<file path="config.mk">
export PLATFORM = asap7
export DESIGN_NAME = vga_timing_gen
export DESIGN_NICKNAME = d
export VERILOG_FILES = /design/src/rtl/vga_timing_gen.sv
export SDC_FILE = /design/constraint.sdc
export NUM_CORES = 1
export LEC_CHECK = 0
export BUFFER_PORTS_ARGS = -buffer_cell BUFx2_ASAP7_75t_R
export CORE_ASPECT_RATIO = 0.7
export CORE_MARGIN = 0.75
export CORE_UTILIZATION = 56
export CORNER = BC
export CTS_CLUSTER_DIAMETER = 30
export DETAILED_ROUTE_END_ITERATION = 6
export GPL_ROUTABILITY_DRIVEN = 0
export HOLD_SLACK_MARGIN = 15.0
export PLACE_DENSITY = 0.81
export SKIP_CTS_REPAIR_TIMING = 1
export SYNTH_ARGS = -nofsm -noshare
export SYNTH_HDL_FRONTEND = slang
export SYNTH_SLANG_ARGS = --single-unit
</file>
<file path="constraint.sdc">
# times in ps, capacitances in fF
create_clock -name clk -period 270 [get_ports clk]
set_input_delay 54 -clock clk [delete_from_list [all_inputs] [get_ports clk]]
set_output_delay 54 -clock clk [all_outputs]
set_load 3 [all_outputs]
</file>
<file path="src/rtl/vga_timing_gen.sv">
// 640x480@60 raster timing: pixel-rate divider, x/y counters, registered decodes,
// line/frame markers, frame counter and a pixel-delayed copy of de/hsync/vsync.
module vga_timing_gen #(
    parameter int   H_ACTIVE   = 640,
    parameter int   H_FP       = 16,
    parameter int   H_SYNC     = 96,
    parameter int   H_BP       = 48,
    parameter int   V_ACTIVE   = 480,
    parameter int   V_FP       = 10,
    parameter int   V_SYNC     = 2,
    parameter int   V_BP       = 33,
    parameter int   CLK_DIV    = 4,
    parameter int   SYNC_DELAY = 1,
    parameter logic SYNC_POL   = 1'b0
) (
    input  logic       clk,
    input  logic       rst_n,
    input  logic       en_i,
    output logic       pix_tick_o,
    output logic [9:0] x_o,
    output logic [9:0] y_o,
    output logic       de_o,
    output logic       hsync_o,
    output logic       vsync_o,
    output logic       line_start_o,
    output logic       frame_start_o,
    output logic [7:0] frame_cnt_o,
    output logic       de_d_o,
    output logic       hsync_d_o,
    output logic       vsync_d_o
);

    localparam int H_TOTAL = H_ACTIVE + H_FP + H_SYNC + H_BP;
    localparam int V_TOTAL = V_ACTIVE + V_FP + V_SYNC + V_BP;
    localparam int DIV_W   = (CLK_DIV > 1) ? $clog2(CLK_DIV) : 1;

    localparam logic [DIV_W-1:0] DIV_LAST  = DIV_W'(CLK_DIV - 1);
    localparam logic [9:0]       X_LAST    = 10'(H_TOTAL - 1);
    localparam logic [9:0]       Y_LAST    = 10'(V_TOTAL - 1);
    localparam logic             SYNC_IDLE = ~SYNC_POL;

    logic [DIV_W-1:0] div_q, div_d;
    logic [9:0]       x_q, x_d;
    logic [9:0]       y_q, y_d;
    logic [7:0]       fcnt_q, fcnt_d;
    logic             de_q, de_d;
    logic             hsync_q, hsync_d;
    logic             vsync_q, vsync_d;
    logic             ls_q, ls_d;
    logic             fs_q, fs_d;
    logic             tick;
    logic             x_wrap;
    logic             y_wrap;

    function automatic logic in_window(input logic [9:0] pos, input int lo, input int len);
        return (int'(pos) >= lo) && (int'(pos) < lo + len);
    endfunction

    always_comb begin
        // NOTE: every signal written here gets a default first, so no path can infer a latch.
        div_d  = div_q;
        x_d    = x_q;
        y_d    = y_q;
        fcnt_d = fcnt_q;
        tick   = en_i && (div_q == DIV_LAST);
        x_wrap = (x_q == X_LAST);
        y_wrap = (y_q == Y_LAST);

        if (en_i) begin
            div_d = tick ? '0 : div_q + DIV_W'(1);
        end
        if (tick) begin
            x_d = x_wrap ? 10'd0 : x_q + 10'd1;
            if (x_wrap) begin
                y_d = y_wrap ? 10'd0 : y_q + 10'd1;
                if (y_wrap) begin
                    fcnt_d = fcnt_q + 8'd1;
                end
            end
        end

        // Decodes are taken from the next x/y so the registered levels carry no skew.
        de_d    = (int'(x_d) < H_ACTIVE) && (int'(y_d) < V_ACTIVE);
        hsync_d = in_window(x_d, H_ACTIVE + H_FP, H_SYNC) ? SYNC_POL : SYNC_IDLE;
        vsync_d = in_window(y_d, V_ACTIVE + V_FP, V_SYNC) ? SYNC_POL : SYNC_IDLE;
        ls_d    = tick && x_wrap;
        fs_d    = tick && x_wrap && y_wrap;
    end

    always_ff @(posedge clk) begin
        // NOTE: sequential state uses non-blocking assignments so every register sees pre-edge values.
        if (!rst_n) begin
            div_q   <= '0;
            x_q     <= X_LAST;
            y_q     <= Y_LAST;
            fcnt_q  <= 8'hFF;
            de_q    <= 1'b0;
            hsync_q <= SYNC_IDLE;
            vsync_q <= SYNC_IDLE;
            ls_q    <= 1'b0;
            fs_q    <= 1'b0;
        end else begin
            div_q   <= div_d;
            x_q     <= x_d;
            y_q     <= y_d;
            fcnt_q  <= fcnt_d;
            de_q    <= de_d;
            hsync_q <= hsync_d;
            vsync_q <= vsync_d;
            ls_q    <= ls_d;
            fs_q    <= fs_d;
        end
    end

    assign pix_tick_o    = tick;
    assign x_o           = x_q;
    assign y_o           = y_q;
    assign de_o          = de_q;
    assign hsync_o       = hsync_q;
    assign vsync_o       = vsync_q;
    assign line_start_o  = ls_q && en_i;
    assign frame_start_o = fs_q && en_i;
    assign frame_cnt_o   = fcnt_q;

    generate
        if (SYNC_DELAY == 0) begin : g_no_delay
            assign de_d_o    = de_q;
            assign hsync_d_o = hsync_q;
            assign vsync_d_o = vsync_q;
        end else begin : g_delay
            logic [2:0] dly_q [SYNC_DELAY];

            always_ff @(posedge clk) begin
                // NOTE: the delay line is reset too, so delayed outputs start idle instead of unknown.
                if (!rst_n) begin
                    for (int i = 0; i < SYNC_DELAY; i++) begin
                        dly_q[i] <= {1'b0, SYNC_IDLE, SYNC_IDLE};
                    end
                end else if (tick) begin
                    dly_q[0] <= {de_q, hsync_q, vsync_q};
                    for (int i = 1; i < SYNC_DELAY; i++) begin
                        dly_q[i] <= dly_q[i-1];
                    end
                end
            end

            assign {de_d_o, hsync_d_o, vsync_d_o} = dly_q[SYNC_DELAY-1];
        end
    endgenerate

endmodule

</file>
==> flow_summary.toml <==
[sta]
tightest_slew_ps = 70.6
rsz0062_at_grt = "false"
setup_tns_ps = 0
setup_viol = 0
maxSlewViolCount = 0
fin_crit_sh_pct = 87.7
fmax_mhz = 4220
fin_skew_ps = 3.88
slew_headroom_pct = 78.0
finalHoldViolations = 0
min_period_ps = 237

[clocking]
clock_latency_ps = 39
cts_tree = "built"
cts_inserted_buffers = 5
clock_path_buffers = 2
htreeDepth = 2
clock-sinks = 38
clk_pin_slew_ps = 27
root_buffer = "BUFx2"

[floorplan]
die_height_um = 7.54
rows = 22
die-area_um2 = 76.3
core_area_um2 = 51.0
ios = 40
chipWidth_um = 10.1
start_util_pct = 57.2

[detailed_routing]
num_vias = 2301
routed-wl-m3_um = 235
drt_iter0_markers = 49
first_pass_iters = 4
wl_um = 544
drt-vias-per-instance = 6.87
drc_errors = 0
ant_nets = 0
wl_m4_um = 73
wl_per_cell_um = 1.62
wl_m2_um = 222

[finish]
nets = 293
syn_to_final_growth_pct = 16.0
final_cell_mix = "44 x INVx1, 44 x BUFx2, 38 x DFFHQNx1"
fin_area_um2 = 33.9
fillCellCount = 288
antenna_cells = 0
drive_above_1_share_pct = 31.3

[worst_setup_path]
worstSetupStartpoint = "y_o[0]"
endpoint_kind = "register"
cp_slowest_cell = "OR5x1"
reg2regPathDepth = 6
cp_cell_sequence = "AND4x1 -> NAND2x1 -> OR5x1 -> OR5x1 -> OR3x1 -> AO21x1"
arrival_ps = 276
crit_fanout = 9
crit_path_end = "frame_cnt_o[6]"
slowest_delay_ps = 58
startpoint_type = "register"
rr_startpoint = "y_o[0]"
crit_required_ps = 309
path_common_cell = "OR5x1"
rrSetupSlack_ps = 33
crit_type = "reg -> reg"
timing.rr.end = "frame_cnt_o[6]"

[placed_design]
dp_hpwl_um = 429
placed_area_um2 = 33.2
portBuffers = 39

[synth]
ys_types = 26
yosys_warnings = 1
syn_area_per_cell_um2 = 0.119
synth_seq_cells = 38
syn_inst = 246
synth_area_um2 = 29.2
syn_nets = 249
ys_top_cells_by_area = "DFFHQNx1 38%, INVx1 6.6%, AO21x1 6.3%"
synth_top_area_cell = "DFFHQNx1"
ys_seq_area_share_pct = 38.0
synth.top_cell.area_share_pct = 38.0

[global_routing]
grt_pass1_vias = 2063
grt_overflow_total = 0
grt_pass1_wl_um = 900
grtUsageTotal_pct = 9.08
grt_max_degree = 16

[run_status]
outcome = "complete, no violations"

[power]
p_leak_nw = 24.1
powerDensity_nw_per_um2 = 11400
vdd_ir_drop_max_mv = 4.26

[worst_hold_path]
hold_class = "in -> reg"

[run]
drv_cap = 0
-- synth_stat cells --
cell type   n
BUFx6f      1
OA21x2      2
AOI221x1    1
AOI21x1     3
OR5x1      10
AND5x1      2
INVx1      44
NOR3x1      1
NAND2x1    20
NOR2x1     12
AND3x1      7
BUFx3       1
XNOR2x2     8
AND2x2      7
XNOR2x1     1
OR4x1      10
AO32x1      2
OR3x1      19
OA211x2     6
BUFx2      11
AO21x1     21
DFFHQNx1   38
AND4x1      4
OR3x2       1
OAI21x1     5
OR2x2       9
-- registers in the layout, summed over array words and instances (netlist names) --
signal / cells
vsync_o: 1
x_o: 10
frame_cnt_o: 8
g_delay.dly_q: 3
fs_q: 1
div_q: 2
hsync_o: 1
de_o: 1
y_o: 10
ls_q: 1
-- how the worst min path moves through the flow --
stage / slack [ps] / cells after the start / end / startpoint
6_report: 30 / 2 / frame_cnt_o[2] / rst_n
3_5_place_dp: 45 / 2 / g_delay.dly_q[0][1] / g_delay.dly_q[0][1]
5_1_grt: 30 / 3 / div_q[0] / en_i
4_1_cts: 31 / 2 / frame_cnt_o[2] / rst_n
2_1_floorplan: 43 / 2 / g_delay.dly_q[0][0] / g_delay.dly_q[0][0]
3_3_place_gp: 44 / 2 / g_delay.dly_q[0][0] / g_delay.dly_q[0][0]
-- cells by family after synthesis --
logic type             count (synthesis)  synth area share, %
XOR/XNOR                               9                 5.00
buffers and inverters                 57                 10.1
flip-flops                            38                 38.0
AO/OA/AOI/OAI                         40                 14.1
AND/OR/NAND/NOR                      102                 32.8
-- routing by layer --
layer,vias to the layer above,track usage [%],part of all wire [%]
M1,910,-,-
M2,1188,22.8,41
M3,178,15.9,43
M4,25,3.92,13
M5,0,1.92,2.4
M6,0,0,0
M7,-,0,0
-- stage by stage --
stage | std cells | setup WS [ps] | hold WS, ps | util [%] | power [mW]
finish | 335 | 33.2 | 30.4 | 66.4 | 0.385
global route | 335 | 25.6 | 29.9 | 66.4 | 0.393
CTS | 335 | 35.2 | 30.5 | 66.4 | 0.384
detailed placement | 327 | 32.1 | 44.8 | 65.2 | 0.281
global placement | 327 | 36.5 | 44.3 | 65.2 | 0.280
floorplan | 246 | 37.5 | 43.2 | - | 0.271
-- worst max-delay path: cells and delay by family (launching register included) --
kind,cells,cell delay [ps]
compound gates,1,15
simple gates,5,167
flops,1,53
-- final cells by class --
cell class              count  area [um^2]  area share [%]
clock buffers               6        0.481            1.42
clock inverters             2        0.146           0.431
inverters                  44         1.92            5.68
multi-input cells         151         15.1            44.7
flip-flops and latches     38         11.1            32.7
well taps                  44         1.28            3.79
repair buffers             50         3.81            11.2
-- where the power goes --
| part | switching, mW | internal (mW) | total, mW |
|---|---|---|---|
| Sequential | 0.00573 | 0.217 | 0.223 |
| Combinational | 0.0282 | 0.0208 | 0.0491 |
| Clock | 0.0749 | 0.0381 | 0.113 |
Power figures use the tool's default switching activity.
